[src/rtl/pe_op_sequencer.sv]
// pe_op_sequencer: command FIFO feeding a PE issue/execute/memory sequencer with done/error reporting.
module pe_op_sequencer #(
  parameter int FIFO_DEPTH  = 4,
  parameter int MAC_LAT     = 3,
  parameter int ACT_LAT     = 1,
  parameter int NORM_LAT    = 2,
  parameter int MEM_TIMEOUT = 255
) (
  input  logic                          clk,
  input  logic                          rst_n,
  input  logic                          cmd_valid_i,
  output logic                          cmd_ready_o,
  input  logic [31:0]                   cmd_instr_i,
  output logic                          pe_valid_o,
  input  logic                          pe_ready_i,
  output logic [31:0]                   pe_instr_o,
  output logic                          mem_req_o,
  input  logic                          mem_ack_i,
  output logic                          done_o,
  output logic [3:0]                    done_op_o,
  output logic                          err_o,
  output logic                          busy_o,
  output logic [$clog2(FIFO_DEPTH):0]   fifo_count_o
);
  localparam int AW = $clog2(FIFO_DEPTH);
  typedef enum logic [1:0] {IDLE, ISSUE, EXEC, MEM} state_t;
  state_t state;
  logic [31:0] fifo [FIFO_DEPTH];
  logic [AW-1:0] wr_ptr, rd_ptr;
  logic [AW:0] count;
  logic [7:0] cnt, timer;
  logic [3:0] op, head_op;
  logic [31:0] head;
  logic legal, push, pop, mem_to;
  assign head = fifo[rd_ptr];
  assign head_op = head[31:28];
  assign legal = head_op != 4'h0 && head_op <= 4'h4;
  assign cmd_ready_o = count < (AW+1)'(FIFO_DEPTH);
  assign push = cmd_valid_i && cmd_ready_o;
  assign pop = state == ISSUE && (!legal || pe_ready_i);
  assign mem_to = timer == 8'(MEM_TIMEOUT - 1);
  assign pe_valid_o = state == ISSUE && legal;
  assign pe_instr_o = pe_valid_o ? head : 32'h0;
  assign mem_req_o = state == MEM;
  assign done_o = (state == EXEC && cnt == 8'h0) || (state == MEM && mem_ack_i);
  // An ack arriving in the final timeout cycle still counts as success.
  assign err_o = (state == ISSUE && !legal) || (state == MEM && !mem_ack_i && mem_to);
  assign done_op_o = (state == ISSUE && !legal) ? head_op : (done_o || err_o) ? op : 4'h0;
  assign busy_o = state != IDLE || count != '0;
  assign fifo_count_o = count;
  always_ff @(posedge clk)
    if (push) fifo[wr_ptr] <= cmd_instr_i;
  always_ff @(posedge clk or negedge rst_n) begin
    if (!rst_n) begin
      state <= IDLE;
      wr_ptr <= '0;
      rd_ptr <= '0;
      count <= '0;
      cnt <= '0;
      timer <= '0;
      op <= '0;
    end else begin
      if (push) wr_ptr <= wr_ptr + AW'(1);
      if (pop) rd_ptr <= rd_ptr + AW'(1);
      count <= count + {{AW{1'b0}}, push} - {{AW{1'b0}}, pop};
      case (state)
        IDLE: if (count != '0) state <= ISSUE;
        ISSUE:
          if (!legal) state <= IDLE;
          else if (pe_ready_i) begin
            op <= head_op;
            timer <= '0;
            cnt <= head_op == 4'h1 ? 8'(MAC_LAT - 1) : head_op == 4'h2 ? 8'(ACT_LAT - 1) : 8'(NORM_LAT - 1);
            state <= head_op == 4'h4 ? MEM : EXEC;
          end
        EXEC:
          if (cnt == 8'h0) state <= IDLE;
          else cnt <= cnt - 8'h1;
        MEM:
          if (mem_ack_i || mem_to) state <= IDLE;
          else timer <= timer + 8'h1;
      endcase
    end
  end
endmodule

[config.mk]
export PLATFORM = ihp-sg13g2
export DESIGN_NAME = pe_op_sequencer
export DESIGN_NICKNAME = d
export VERILOG_FILES = /design/src/rtl/pe_op_sequencer.sv
export SDC_FILE = /design/constraint.sdc
export NUM_CORES = 1
export LEC_CHECK = 0
export BUFFER_PORTS_ARGS = -buffer_cell sg13g2_buf_2
export CAP_MARGIN = 15
export CORE_AREA = 20 20 174 177
export DETAILED_ROUTE_END_ITERATION = 10
export DIE_AREA = 0 0 194 197
export HOLD_SLACK_MARGIN = 0.15
export PLACE_DENSITY_LB_ADDON = 0.25
export SLEW_MARGIN = 20
export SYNTH_ARGS = -nofsm -noshare
export SYNTH_HDL_FRONTEND = slang
export SYNTH_SLANG_ARGS = --single-unit
[constraint.sdc]
create_clock -name clk -period 1.7 [get_ports clk]
set_input_delay 0.085 -clock clk [delete_from_list [all_inputs] [get_ports clk]]
set_output_delay 0.085 -clock clk [all_outputs]
set_load 0.01 [all_outputs]
Yosys cells after proc, flatten, opt, wreduce, memory -nomap -nowiden
Memories as Yosys holds them, arrays and structs flattened.
Cells that the tools add are included.
- add/subtract/negate cells: 6
- magnitude comparators: 2
- equality and inequality tests: 15
- muxes and demuxes: 22
- reductions and logical operators: 28
- operators with widths (kind ; count):
    8-bit two-way mux ; 6
    32-bit two-way mux ; 1
    8-bit case mux with 2 select lines ; 2
    2-bit two-way mux ; 6
    4-bit AND reduction ; 3
    2-bit inequality test, second input constant ; 5
    1-bit logical AND ; 9
    8-bit by 1-bit adder with 8-bit output, second input constant ; 1
    8-bit == test, second input constant ; 1
    8-bit logical NOT ; 1
    4-bit two-way mux ; 2
    2-bit case mux with 4 select lines ; 1
    8-bit by 1-bit subtractor with 8-bit output, second input constant ; 1
    1-bit logical OR ; 6
    2-bit nonzero test ; 3
    2-bit by 1-bit adder with 2-bit output, second input constant ; 2
    2-bit == test, second input constant ; 2
    4-bit by 1-bit == test with 1-bit output, second input constant ; 1
    4-bit by 2-bit == test with 1-bit output, second input constant ; 1
    4-bit by 3-bit == test with 1-bit output, second input constant ; 1
    4-bit by 3-bit less-or-equal comparator with 1-bit output, second input constant ; 1
    1-bit two-way mux ; 4
    2-bit by 1-bit inequality test with 1-bit output, second input constant ; 2
    4-bit nonzero test ; 1
    9 further kinds ; 10
- flip-flop bits (word level): 29
- memory bits (writable): 128
- input port bits: 37
- output and inout port bits: 45
- logic and storage cells: 81
- memories: 1
- memories (memory ; depth ; width ; read ports ; clocked after memory_dff ; wr ports ; line ; RTL):
    fifo ; 4 ; 32 ; 1 ; 0 ; 1 ; 28 ; logic [31:0] fifo [FIFO_DEPTH];

Longest topological paths before layout
Gate-level depths: netlist of the first run.
An unclocked memory read counts as a cell.
- word-level depth: 9
- mapped depth: 10
- depth with buffers taken out: 6

Worst setup path before layout of the first run
OpenSTA, ideal clock, no wires.
- path type: flip-flop to flip-flop
- start: reg rd_ptr[0]
- end: reg timer[6]
- setup time: 0.140 ns
- data arrival time: 1.240 ns
- data required time: 1.560 ns
- path slack: 0.320 ns
- cell stages (with the launch flop): 11
- path buffers: 5
- clock period less this slack: 1.380 ns
- path through: dfrbpq_1 -> buf_8 -> mux4_1 -> buf_4 -> or3_1 -> buf_4 -> and3_1 -> buf_4 -> or2_1 -> buf_4 -> a221oi_1
- longest elaborated chain between the ends: 5
- elaborated cells on any way between the ends: 6
- those cells by class: order compare (1); eq/ne (1); reduce/logical (3); memory (1)
- RTL lines (item ; line ; RTL):
    start: declaration ; 29 ; logic [AW-1:0] wr_ptr, rd_ptr;
    start signal: assignment ; 64 ; if (pop) rd_ptr <= rd_ptr + AW'(1);
    memory 4 x 32 bit (*) ; - ;
    4-bit by 3-bit less-or-equal comparator with 1-bit output or 4-bit nonzero test (tied branches) ; 37 ; assign legal = head_op != 4'h0 && head_op <= 4'h4;
    1-bit logical AND (*) ; 37 ;
    2-bit inequality test (no source line) (*) ; - ;
    4-bit AND reduction (no source line) (*) ; - ;
    end signal: assignment ; 81 ; else timer <= timer + 8'h1;
    end: declaration ; 31 ; logic [7:0] cnt, timer;
Every way passes the cells marked *; elsewhere a longest branch is shown, timed or not.
A chain may end at the register's enable or synchronous reset.

Worst setup path after layout of the first run
- start: reg rd_ptr[0]
- end: out pe_instr_o[9]
- longest elaborated chain between the ends: 5
- elaborated cells on any way between the ends: 6
- those cells by class: order compare (1); mux (1); reduce/logical (3); memory (1)
- RTL lines (item ; line ; RTL):
    memory 4 x 32 bit (*) ; - ;
    4-bit by 3-bit less-or-equal comparator with 1-bit output or 4-bit nonzero test (tied branches) ; 37 ;
    1-bit logical AND ; 37 ;
    1-bit logical AND ; 42 ; assign pe_valid_o = state == ISSUE && legal;
    32-bit two-way mux (*) ; 43 ; assign pe_instr_o = pe_valid_o ? head : 32'h0;
    end: declaration ; 16 ; output logic [31:0] pe_instr_o,
Marked as above.

==> impl_metrics.ini, run 1 <==
[die]
ios = 82
die_width_um = 194
num_rows = 40
fp.dieArea_um2 = 38200
die_h_um = 197
coreArea_um2 = 23200
initial_core_util_pct = 58.3
nWellTaps = 0

[global_routing]
grt_max_degree = 17
antenna_found_initial = 0
gr-usage-all-layers_pct = 8.87
grt_overflow = 0
grt_pass1_wl_um = 39100
grt_pass1_vias = 5726

[placed_design]
gp_congestion = 0.506
dp_hpwl_um = 17500
portBuffers = 80

[worst_setup_path]
cp_common_cell = buf_1
max_stage_delay_ps = 340
required_ps = 1620
cp_data_arrival_time_ps = 1740
crit_path_start_kind = register
crit_slowest_cell = mux4_1
crit_path_cell_trace = buf_1 -> mux4_1 -> nor2_2 -> nand2_2 -> inv_4 -> buf_1 -> buf_4 -> and2_1 -> buf_2
crit_type = register to output port
crit_path_end_kind = output port
critPathMaxFanout = 7

[drt]
viasPerCell = 5.85
drt-initial-drc-count = 252
routedWlPerCell_um = 27.8
drc_errors = 0
antenna_left = 0
vias = 5313
wirelength_um = 25200
drtPass1Iterations = 4

[cts]
cts_sinks = 157
clock_latency_ps = 370
cts_made_buffers = 49
clockBufferDepth = 3
path_clk_slew_ps = 20
root_buffer = buf_8
cts_max_level = 5
cts_tree = done

[power]
leakage_nw = 494
irDropWorstVdd_mv = 13.1
power.density_nw_per_um2 = 953

[finish]
final_nets = 944
syn_to_final_growth_pct = 31.6
n_antenna_cell = 0
fin_util_pct = 76.7
drive_gt1_share_pct = 18.6

[sta]
finalCritPeriodShare_pct = 107
fin_ws_ps = -125
fmax_mhz = 548
drv_slew = 0
slew_headroom_pct = 88.0
rsz0062_at_grt = yes
fin_crit_ps = 1830
hold_viol = 0
setup_viol = 34
worst_pin_slew_ps = 301
hold_ws_ps = 290
fin_skew_ps = 9.02
drv_fanout = 1

[outcome]
outcome = finished, violations left
violations = max-fanout violations, negative setup slack

[min_path]
hold_class = register to register

[logic_synthesis]
yosys_register_bits = 157
synthFlopType = dfrbpq_1
avgSynthCellArea_um2 = 23.9
yosysSeqAreaShare_pct = 56.8
synth_cell_types = 33
synth_cells = 566
syn_area_um2 = 13500
yosysWarnings = 1

[job]
drv_cap = 0
## synthesized netlist by cell type (5+ instances only)
| master | instances | area share, % |
|---|---|---|
| dfrbpq_1 | 157 | 57 |
| mux2_1 | 130 | 17 |
| and2_1 | 35 | 2.3 |
| mux4_1 | 32 | 9.0 |
| o21ai_1 | 23 | 1.5 |
| nand2_1 | 22 | 1.2 |
| buf_1 | 20 | 1.1 |
| inv_1 | 20 | 0.80 |
| buf_2 | 14 | 0.94 |
| nand3_1 | 14 | 0.94 |
| nor2_1 | 14 | 0.75 |
| a21oi_1 | 11 | 0.74 |
| nor3_1 | 10 | 0.67 |
| a22oi_1 | 6 | 0.48 |
| and3_1 | 6 | 0.56 |
| buf_4 | 6 | 0.64 |
| nand2b_1 | 6 | 0.40 |
| or2_1 | 5 | 0.34 |
## state kept, by name (all words and copies together), names as in the netlist
name and flops:
fifo 128, cnt 8, timer 8, op 4, fifo_count_o 3, rd_ptr 2
state 2, wr_ptr 2
## power by group
part	switching, mW	internal (mW)
Clock	1.24	2.79
Combinational	2.07	3.03
Sequential	0.647	7.20
## logic make-up after synthesis
logic type,Yosys count,share of synthesized area (%)
xor+xnor,7,0.751
flops,157,56.8
mux,162,26.4
simple gates,129,8.63
other cells,2,0.107
buf+inv,63,3.86
compound gates,46,3.38
## layer usage
layer   up-vias  GRT usage (%)  wire length, µm
Metal3      105           13.9            10900
Metal2     2460           22.2            13600
Metal5        -              0               19
Metal1     2746              -                -
Metal4        2          0.207              673
## path summary, 6_finish.rpt
check	startpoint	to	slack, ps	cells after the start
max reg2reg	rd_ptr[0]	state[0]	-90	16
min	op[3]	op[3]	290	2
max	rd_ptr[0]	pe_instr_o[9]	-130	9
max in group asynchronous	rst_n	cnt[4]	890	4
min reg2reg	op[3]	op[3]	290	2
min in group asynchronous	rst_n	timer[3]	310	2
## critical path, delay by kind of cell (launching register included)
family                 cells  cell delay (ps)
multiplexers               1              340
buffers and inverters      5              450
AND/OR/NAND/NOR            3              340
flip-flops                 1              240
## cell type report
class                      count  area (µm²)
tie                          129         936
clock inverter                 3        16.3
inverter                      21         120
sequential                   157        7690
multi-input combinational    344        5340
clock buffer                  49        1500
fill                         870        5410
timing repair buffer         205        2200
## metrics by stage
step	worst slack [ps]	TNS (ps)	power, mW	instance area [µm²]	cells
6_report	-125	-3060	17.0	17800	908
3_5_place_dp	95.2	0	12.0	15200	785
3_3_place_gp	131	0	11.9	15200	785
5_1_grt	-228	-6580	17.7	17800	908
4_1_cts	-50.5	-502	16.6	17600	893
2_1_floorplan	320	0	10.9	14500	693
## cell usage in the layout, fill, tap and decap left out, types with 6 or more instances in the layout
cell type / n
o21ai_1: 23
a22oi_1: 6
nand2b_1: 6
nor3_1: 9
buf_2: 95
and2_1: 32
dlygate4sd3_1: 36
mux2_1: 130
buf_1: 62
and3_1: 6
inv_1: 23
buf_8: 37
nand2_1: 21
nand3_1: 14
mux4_1: 32
buf_16: 19
nor2_1: 12
dfrbpq_1: 156
a21oi_1: 11
tiehi: 128
## repair_timing
item	in CTS	in global routing
gates resized for setup	18	16
endpoints found under the setup margin	35	38
pin swaps	4	4
setup buffers	24	18
hold endpoints to repair	151	0
hold buffers	36	0
(Power assumes the default switching activity.)
==> run 2: changes to the inputs <==
- ABC_AREA: unset -> 1
- CORE_AREA: 20 20 174 177 -> 20 20 175 178
- DIE_AREA: 0 0 194 197 -> 0 0 195 198
==> impl_metrics.ini, run 2 <==
[min_path]
hold_class = register to register

[logic_synthesis]
yosysTopAreaCell = dfrbpq_1
muxShareOfSynthArea_pct = 0
synth.top_cells.by_count = o21ai_1 (182), nand2_1 (172), dfrbpq_1 (157), inv_1 (104), a21oi_1 (71)
synthFlopType = dfrbpq_1
yosys_register_bits = 157
synth_top_cell_area_share_pct = 55.2
yosysSeqAreaShare_pct = 55.2
synth_compound_area_share_pct = 17.3
synth_cells = 915
synth.most_common_cell = o21ai_1
syn_area_um2 = 13900
yosysWarnings = 1
synthTopCellsByArea = dfrbpq_1 (55%), o21ai_1 (12%), nand2_1 (9.0%)
synth-simple-area-share_pct = 18.9
synth_xor_area_share_pct = 0.625
synth_comb_area_leader = simple AND/OR/NAND/NOR gates
avgSynthCellArea_um2 = 15.2
synth_cell_types = 30

[placed_design]
portBuffers = 80
gp_congestion = 0.509
dpl-instance-area_um2 = 15700
dp_hpwl_um = 18400

[die]
initial_core_util_pct = 58.1
die_h_um = 198
fp.dieArea_um2 = 38600
nWellTaps = 0
die_width_um = 195
coreArea_um2 = 24000
num_rows = 41
ios = 82

[finish]
largest_reg_flops = 128
n_antenna_cell = 0
final_cell_mix = o21ai_1 (182), nand2_1 (158), dfrbpq_1 (155)
final_common_cell = o21ai_1
final_nets = 1306
largest_registers = fifo: 128 flops, cnt: 8 flops, timer: 8 flops
syn_to_final_growth_pct = 32.2
final_area_um2 = 18400
regMostFlops = fifo
nFillCells = 1019
drive_gt1_share_pct = 17.0

[sta]
setup_viol = 4
drv_fanout = 1
hold_viol = 0
rsz0062_at_grt = yes
fmax_mhz = 567
worst_pin_slew_ps = 314
fin_ws_ps = -63.2
fin_skew_ps = 6.21
finalCritPeriodShare_pct = 104
slew_headroom_pct = 87.5
fin_crit_ps = 1760
drv_slew = 0

[drt]
drt-initial-drc-count = 324
wirelength_um = 26000
routedWlPerCell_um = 20.5
drtPass1Iterations = 5
antenna_left = 0
drc_errors = 0
viasPerCell = 5.37
vias = 6820

[cts]
cts_sinks = 157
clockBufferDepth = 3
cts_tree = done
cts_made_buffers = 49
cts_max_level = 5
clock_latency_ps = 370
root_buffer = buf_8
path_clk_slew_ps = 30

[global_routing]
grt_overflow = 0
grt_pass1_vias = 6785
gr-usage-all-layers_pct = 9.01
grt_pass1_wl_um = 41500
antenna_found_initial = 0
grt_max_degree = 17

[outcome]
outcome = finished, violations left
violations = max-fanout violations, negative setup slack

[worst_setup_path]
crit_path_start_kind = register
critPathMaxFanout = 7
crit_path_end_kind = output port
required_ps = 1620
cp_data_arrival_time_ps = 1680
crit_type = register to output port

[power]
switchingPower_mw = 4.73
combPwrFrac_pct = 30.5
leakage_nw = 491
power.density_nw_per_um2 = 922
clkPwrFrac_pct = 23.6
swShare_pct = 27.9
internal_power_mw = 12.3
irDropWorstVdd_mv = 15.8
power_mw = 17.0
pwr-share-seq_pct = 45.9

[job]
drv_cap = 0
-- run 2: layer usage --
metal	track usage [%]	vias to the layer above	routed length [µm]
Metal5	0	-	0
Metal4	0.0233	0	644
Metal3	13.8	130	11000
Metal2	23.4	3022	14300
Metal1	-	3668	-
-- run 2: cell type report --
class	count	area, µm²	area share (%)
flip-flops and latches	157	7690	41.8
multi-input cells	591	5270	28.6
repair buffers	232	2360	12.8
clock buffers	49	1500	8.17
tie cells	129	936	5.08
inverters	109	631	3.43
clock inverters	3	16.3	0.0887
-- run 2: worst paths after layout --
path                            cells after the start      start         endpoint  slack, ps
worst max-delay path                               13  rd_ptr[0]     done_op_o[1]        -60
worst min-delay path                                1      op[3]            op[3]        280
worst max register to register                     17  rd_ptr[0]  fifo_count_o[2]         60
worst min register to register                      1      op[3]            op[3]        280
max in group asynchronous                           3      rst_n        wr_ptr[0]       1060
min in group asynchronous                           2      rst_n         timer[7]        340
-- run 2: cells by family (layout without fill, tap and decap cells) --
group | count (synthesis) | in the layout
compound gates | 262 | 262
simple gates | 323 | 323
flops | 157 | 157
other cells | 2 | 129
xor+xnor | 6 | 6
buf+inv | 165 | 393
-- run 2: power by group through the flow --
| stage | registers, mW | clock network (mW) | logic, mW |
|---|---|---|---|
| finish | 7.79 | 4.01 | 5.18 |
| detailed placement | 7.81 | 0 | 4.31 |
| floorplan | 7.63 | 0 | 3.18 |
| CTS | 7.79 | 4.05 | 4.75 |
| global route | 7.92 | 4.22 | 5.82 |
| global placement | 7.78 | 0 | 4.21 |
-- run 2: repair_timing --
action / 4_1_cts / 5_1_grt
setup buffers: 18 / 21
pin swaps: 4 / 12
cloned: 0 / 0
hold buffers: 36 / 0
endpoints found under the hold margin: 151 / 0
resized for setup: 29 / 43
setup endpoints to repair: 35 / 53
-- run 2: worst max-delay path, stage by stage (launching register included) --
cell,delay (ps)
dfrbpq_2,210
buf_8,90
buf_2,80
buf_2,80
o21ai_1,180
nand3_1,190
nand2_2,80
inv_4,40
o21ai_1,70
nor2_2,90
inv_2,50
nand2_2,50
inv_2,40
buf_8,70
-- run 2: through the flow --
stage	hold WS [ps]	std cells	TNS, ps	utilization [%]	worst slack (ps)
global placement	263	1149	0	65.6	131
floorplan	182	1042	0	-	353
detailed placement	271	1149	0	65.6	37.4
finish	279	1270	-228	76.9	-63.2
CTS	280	1255	-26.9	75.5	-25.5
global route	291	1270	-4710	76.9	-248
==> run 3: changes to the inputs <==
- CORE_AREA: 20 20 175 178 -> 20 20 188 191
- DIE_AREA: 0 0 195 198 -> 0 0 208 211
- REMOVE_ABC_BUFFERS: unset -> 1
==> impl_metrics.ini, run 3 (synthesis gave the netlist of run 2 again) <==
[global_routing]
gr-usage-all-layers_pct = 7.99
grt_max_degree = 17
grt_overflow = 0
antenna_found_initial = 0
grt_pass1_wl_um = 41800
grt_pass1_vias = 7007

[finish]
drive_gt1_share_pct = 17.7
final_cell_mix = o21ai_1 (182), nand2_1 (157), dfrbpq_1 (155)
final_common_cell = o21ai_1
syn_to_final_growth_pct = 33.3
nFillCells = 1400
largest_registers = fifo: 128 flops, cnt: 8 flops, timer: 8 flops
final_nets = 1311
largest_reg_flops = 128
final_area_um2 = 18600
n_antenna_cell = 0
regMostFlops = fifo
fin_util_pct = 66.6

[sta]
drv_fanout = 1
fin_skew_ps = 5.93
drv_slew = 0
setup_viol = 11
finalCritPeriodShare_pct = 102
fin_ws_ps = -32.0
fmax_mhz = 577
worst_pin_slew_ps = 307
hold_ws_ps = 281
rsz0062_at_grt = yes
fin_crit_ps = 1730
slew_headroom_pct = 87.8
hold_viol = 0

[worst_setup_path]
max_stage_delay_ps = 210
crit_path_start_kind = register
required_ps = 1620
crit_type = register to output port
path_delay_family = simple AND/OR/NAND/NOR gates
crit_path_end_kind = output port
crit_slowest_cell = dfrbpq_2
crit_path_cell_trace = inv_4 -> buf_1 -> nand2_2 -> nand3_1 -> nand2_2 -> nand3_1 -> nand3_1 -> nand2_2 -> inv_4 -> o21ai_1 -> nor2_2 -> inv_2 -> nand2_2 -> inv_1 -> buf_2
cp_common_cell = nand2_2
critPathBufInv = 6
cp_data_arrival_time_ps = 1650
critPathMaxFanout = 7

[drt]
routedWlPerCell_um = 20.8
drtPass1Iterations = 4
vias = 6784
viasPerCell = 5.32
drc_errors = 0
antenna_left = 0
drt-initial-drc-count = 335
wirelength_um = 26500

[outcome]
violations = max-fanout violations, negative setup slack
outcome = finished, violations left

[job]
drv_cap = 0

[cts]
cts_sinks = 157
path_clk_slew_ps = 30
clockBufferDepth = 3
cts_tree = done
cts_made_buffers = 49
clock_latency_ps = 370
root_buffer = buf_8
cts_max_level = 5

[min_path]
hold_class = register to register

[power]
irDropWorstVdd_mv = 21.8
leakage_nw = 708
power_mw = 17.2
power.density_nw_per_um2 = 925

[placed_design]
gp_congestion = 0.516
portBuffers = 80
dp_slack_ps = 114
dp_hpwl_um = 19100
dpl-instance-area_um2 = 15800

[die]
ios = 82
initial_core_util_pct = 50.0
die_h_um = 211
fp.dieArea_um2 = 43900
nWellTaps = 0
coreArea_um2 = 27900
die_width_um = 208
num_rows = 44
## run 3: per-layer routing
metal   vias up  routed length [µm]  track usage [%]
Metal5        -                   0                0
Metal4        0                 413                0
Metal3       89               11600             13.2
Metal2     3011               14500             19.3
Metal1     3684                   -                -
## run 3: power by group
part / internal (mW) / total (mW) / switching (mW)
combinational: 2.30 / 5.34 / 3.05
clock: 2.79 / 4.04 / 1.25
sequential: 7.24 / 7.78 / 0.545
## run 3: cell type report
type | instances | area, µm² | area share [%]
clock buffer | 49 | 1500 | 8.10
clock inverter | 3 | 16.3 | 0.0880
inverter | 109 | 624 | 3.36
multi-input combinational | 591 | 5350 | 28.8
sequential | 157 | 7690 | 41.5
tie | 129 | 936 | 5.04
timing repair buffer | 237 | 2430 | 13.1
## run 3: per-stage QoR
stage	setup TNS [ps]	cells
final	-137	1275
after global routing	-3600	1275
after CTS	-12.8	1257
after detailed placement	0	1155
after global placement	0	1155
after floorplan	-79920	986
## run 3: worst paths after layout
path                           start           end  slack, ps  depth (start not counted)
hold reg to reg                op[3]         op[3]        280                          1
min in group asynchronous      rst_n         op[0]        290                          2
max in group asynchronous      rst_n      timer[6]        920                          4
hold / removal                 op[3]         op[3]        280                          1
setup reg to reg           rd_ptr[0]      timer[1]         60                         15
setup / recovery           rd_ptr[0]  done_op_o[1]        -30                         15
## run 3: repair_timing
action / 4_1_cts / 5_1_grt
endpoints found under the setup margin: 35 / 41
pin swaps: 9 / 12
hold endpoints to repair: 148 / 0
resized for setup: 40 / 50
hold buffers: 36 / 0
cloned: 0 / 0
setup buffers: 14 / 19
